`src/rtl/dot_arbiter.sv`:
```
// dot_arbiter: round-robin sharing of one fixed-latency dot-product pipeline between R requesters,
// with results tagged by requester id and buffered in a credit-protected first-word-fall-through FIFO.
module dot_arbiter #(
    parameter int N     = 4,
    parameter int R     = 4,
    parameter int LAT   = 6,
    parameter int DEPTH = 8
) (
    input  logic                  clock,
    input  logic                  resetn,
    input  logic [R-1:0]          req_valid,
    input  logic [R*N*32-1:0]     req_data,
    output logic [R-1:0]          req_ready,
    output logic [N*32-1:0]       dot_data,
    output logic                  dot_issue,
    input  logic [31:0]           dot_out,
    output logic                  res_valid,
    output logic [31:0]           res_data,
    output logic [$clog2(R)-1:0]  res_id,
    input  logic                  res_ready,
    output logic                  busy
);
    localparam int IW = $clog2(R);
    localparam int AW = $clog2(DEPTH);
    localparam int CW = $clog2(DEPTH + 1);
    localparam logic [IW:0]   R_EXT = (IW + 1)'(R);
    localparam logic [CW-1:0] FULL  = CW'(DEPTH);

    logic [IW-1:0] ptr;
    logic [IW-1:0] grant_id;
    logic [IW-1:0] next_ptr;
    logic [IW-1:0] issue_id;
    logic [IW:0]   cand;
    logic          grant_found;
    logic          grant;
    logic [CW-1:0] credits;
    logic [CW-1:0] fifo_count;
    logic [LAT-1:0] tag_valid;
    logic [IW-1:0] tag_id [LAT];
    logic [AW-1:0] wr_ptr;
    logic [AW-1:0] rd_ptr;
    logic [31:0]   mem_data [DEPTH];
    logic [IW-1:0] mem_id [DEPTH];
    logic          push;
    logic          pop;

    // Rotating priority search: first valid requester at or after ptr, wrapping modulo R.
    always_comb begin
        grant_found = 1'b0;
        grant_id    = '0;
        cand        = '0;
        for (int i = 0; i < R; i++) begin
            cand = {1'b0, ptr} + (IW + 1)'(i);
            if (cand >= R_EXT) begin
                cand = cand - R_EXT;
            end
            if (!grant_found && req_valid[cand[IW-1:0]]) begin
                grant_found = 1'b1;
                grant_id    = cand[IW-1:0];
            end
        end
    end

    // The grant is gated by reset so req_ready drops the instant reset asserts.
    assign grant     = grant_found && (credits != '0) && resetn;
    assign req_ready = grant ? (R'(1) << grant_id) : '0;
    assign next_ptr  = (grant_id == IW'(R - 1)) ? '0 : grant_id + IW'(1);

    assign push      = tag_valid[LAT-1];
    assign pop       = res_valid && res_ready;

    // A credit is taken at grant time and returned when the consumer pops a result.
    always_ff @(posedge clock or negedge resetn) begin
        if (!resetn) begin
            ptr       <= '0;
            dot_issue <= 1'b0;
            dot_data  <= '0;
            issue_id  <= '0;
            credits   <= FULL;
        end else begin
            dot_issue <= grant;
            if (grant) begin
                dot_data <= req_data[int'(grant_id) * N * 32 +: N * 32];
                issue_id <= grant_id;
                ptr      <= next_ptr;
            end
            credits <= credits - CW'(grant) + CW'(pop);
        end
    end

    always_ff @(posedge clock or negedge resetn) begin
        if (!resetn) begin
            tag_valid <= '0;
            for (int i = 0; i < LAT; i++) begin
                tag_id[i] <= '0;
            end
        end else begin
            tag_valid[0] <= dot_issue;
            tag_id[0]    <= issue_id;
            for (int i = 1; i < LAT; i++) begin
                tag_valid[i] <= tag_valid[i-1];
                tag_id[i]    <= tag_id[i-1];
            end
        end
    end

    always_ff @(posedge clock or negedge resetn) begin
        if (!resetn) begin
            wr_ptr     <= '0;
            rd_ptr     <= '0;
            fifo_count <= '0;
        end else begin
            if (push) begin
                wr_ptr <= wr_ptr + AW'(1);
            end
            if (pop) begin
                rd_ptr <= rd_ptr + AW'(1);
            end
            fifo_count <= fifo_count + CW'(push) - CW'(pop);
        end
    end

    always_ff @(posedge clock) begin
        if (push) begin
            mem_data[wr_ptr] <= dot_out;
            mem_id[wr_ptr]   <= tag_id[LAT-1];
        end
    end

    assign res_valid = (fifo_count != '0);
    assign res_data  = res_valid ? mem_data[rd_ptr] : '0;
    assign res_id    = res_valid ? mem_id[rd_ptr] : '0;
    assign busy      = (|tag_valid) || res_valid || dot_issue;

    overflow_check: assert property (@(posedge clock) disable iff (!resetn)
        !(push && !pop && fifo_count == FULL));

endmodule

```
`config.mk`:
```
export PLATFORM = ihp-sg13g2
export DESIGN_NAME = dot_arbiter
export DESIGN_NICKNAME = d
export VERILOG_FILES = /design/src/rtl/dot_arbiter.sv
export SDC_FILE = /design/constraint.sdc
export NUM_CORES = 1
export LEC_CHECK = 0
export BUFFER_PORTS_ARGS = -buffer_cell sg13g2_buf_2
export CAP_MARGIN = 40
export CORE_ASPECT_RATIO = 1.2
export CORE_MARGIN = 25
export CORE_UTILIZATION = 23
export DETAILED_ROUTE_END_ITERATION = 7
export PLACE_DENSITY_LB_ADDON = 0.12
export SLEW_MARGIN = 20
export SYNTH_ARGS = -nofsm -noshare
export SYNTH_HDL_FRONTEND = slang
export SYNTH_SLANG_ARGS = --single-unit
```
`constraint.sdc`:
```
create_clock -name clock -period 2 [get_ports clock]
set_input_delay 0.3 -clock clock [delete_from_list [all_inputs] [get_ports clock]]
set_output_delay 0.3 -clock clock [all_outputs]
set_load 0.01 [all_outputs]
```
==> metrics.txt <==
placed cell area=51080 µm²; crit path to=req_ready[2]; Total GRT Usage=8.187%; gpl congestion=0.6528; Place WS=154.0 ps; Slew headroom=83.60%; I/O pin cnt=720; Clock Sinks=437; yosys warns=1; fraction of layout cells with a size suffix above 1=27.44%; WL final=151700 µm; post-route core utilization=29.28%; critical path type=reg2out; Netlist cell types=32; pins over their slew limit=0; Crit. Startpoint=ptr[1]; core area=184700 µm²; hpwl dp=128700 µm; area of the multi-input gates=16650 µm²; Residual DRC=0; num rows=124; CP max FO=7; crit start category=flop; max-fanout violation count=0; Register Area=21410 µm²; Worst Path Required=1700 ps; worst skew pair latency=310 ps; Syn Std Cell Area=43020 µm²; register bit total from synthesis=437; Tightest Pin Transition=411.2 ps; drt pass-1 iters=5; filler instances=12.42k; Final setup viols=0; RSZ-0062 raised after global routing=no; global-route wire length before repair=202800 µm; CTS max path bufs=3; Starting Density=23.29%; Seq/Total Area, Yosys=49.77%; Crit. End Element=output port; final hold violation count=0; Num CTS Buffers=64; Data arrival, critical path=1470 ps; largest net degree at the start of global routing=9; root buffer cell=buf_16; Layout Skew=13.52 ps; post-route antenna net violation count=0; H-tree levels=3; Worst-path clk slew=30 ps; Via-to-Cell Ratio=6.115; Design Power=39.47 mW; FF-to-FF Start=ptr[1]; CTS tree=done; DR vias=20.17k; fin nets=3846; P&R area growth vs syn=25.75%; Die Footprint=233000 µm²; Finished Cell Area=54090 µm²; crit share post-route=88.50%; worst reg2reg path depth=8; initial antenna violation count=13; fmax=564.9 MHz; leak pwr=8459 nW; setup TNS=0 ps; HP Class=reg2reg; # placed instances=3227; Die Wd=444.8 µm; outcome=completed; max cap viols=0; WL per Instance=45.99 µm; Tmin final=1770 ps; Peak VDD IR=0.008107 V; Mapped Avg Cell Area=20.12 µm²; Post-Synthesis Cells=2138; Pwr Density=729.7 nW/µm²; WHS=191.3 ps; Non-Filler Instances=3298; worst setup margin=229.9 ps; register-to-register setup slack=300 ps; cts hold-fix bufs=0; IO buf count=719; r2r endpoint=dot_data[12]; tap cells=0; vias in the first global route=22.37k; Die Y=523.8 µm; Starting DRT DRC Count=1220; Overflow after GRT=0
## where the power goes
part	internal, mW	total, mW	switching [mW]
logic	6.60	12.9	6.34
registers	17.5	19.0	1.53
clock network	4.76	7.55	2.79
## repair_timing
action                                  in CTS  in global routing
hold endpoints to repair                     0                  0
pin swaps                                    0                  1
endpoints found under the setup margin       1                 21
resized for setup                            1                  3
setup buffers                                0                  2
## cells in the final DEF, fill, tap and decap left out, drive strengths merged
cell type     n
a21oi       171
a221oi      130
a22oi       131
and2          5
and3        131
antennanp     3
buf        1133
dfrbpq      437
inv         266
mux2        272
mux4         68
nand2        47
nand2b       40
nand3         8
nand3b        2
nand4         1
nor2         12
nor2b         6
nor3          7
nor4          2
o21ai       140
tiehi       272
xnor2        13
xor2          1
## worst max-delay path: stages, from the launching register on
cell      delay [ps]
dfrbpq_1         200
buf_1            130
nor2b_1          100
a21oi_1          100
a21oi_2          290
buf_8            180
and2_1            90
buf_2             80
## Yosys cell counts (all sizes together)
master	number	area [µm²]
nor2	12	87.09
nand3	8	72.58
nand2b	40	362.9
o21ai	140	1270
buf	247	3491
nor2b	6	58.06
a22oi	131	1421
dfrbpq	437	21410
mux4	68	2591
xnor2	13	188.7
tiehi	1	7.258
a221oi	130	1887
nand4	1	10.89
and3	131	1664
and2	5	45.36
inv	266	1462
nor4	2	32.66
nand3b	2	25.40
a21oi	171	1551
mux2	272	4935
xor2	1	14.52
nand2	47	341.1
nor3	7	85.28
## per-layer routing
| layer | global-route usage [%] | wire [µm] | part of all wire, % |
|---|---|---|---|
| Metal5 | 0 | 310 | 0.20 |
| Metal2 | 16.76 | 67500 | 45 |
| Metal4 | 0.3761 | 3945 | 2.6 |
| Metal3 | 15.65 | 79910 | 53 |
## logic make-up after synthesis
| kind of cell | Yosys count | share of synthesized area, % |
|---|---|---|
| buf+inv | 513 | 11.52 |
| simple gates | 261 | 6.475 |
| flops | 437 | 49.77 |
| xor+xnor | 14 | 0.4724 |
| mux | 340 | 17.50 |
| compound gates | 572 | 14.25 |
| other cells | 1 | 0.01687 |
## sequential cells by signal, indices dropped and copies added, names as in the netlist
| signal | count |
|---|---|
| rd_ptr | 3 |
| tag_valid | 6 |
| fifo_count | 4 |
| mem_data | 256 |
| tag_id | 12 |
| ptr | 2 |
| credits | 4 |
| issue_id | 2 |
| wr_ptr | 3 |
| mem_id | 16 |
| dot_issue | 1 |
| dot_data | 128 |
## cell type report
type / instances / share of cell area, %
Antenna cell: 3 / 0.03019
Tie cell: 272 / 3.649
Inverter: 266 / 2.704
Clock buffer: 66 / 5.494
Timing Repair Buffer: 1067 / 17.75
Sequential cell: 437 / 39.58
Multi-Input combinational cell: 1187 / 30.79
## how the worst min path moves through the flow
stage | start | depth (start not counted) | to | slack, ps
3_5_place_dp | tag_id[4] | 0 | tag_id[2] | 180
4_1_cts | req_data[371] | 3 | dot_data[115] | 140
6_report | tag_id[7] | 0 | tag_id[5] | 190
5_1_grt | req_data[371] | 3 | dot_data[115] | 140
2_1_floorplan | tag_id[2] | 0 | tag_id[0] | 180
3_3_place_gp | tag_id[10] | 0 | tag_id[8] | 180
Note: power is estimated with default switching activity, not from simulation.
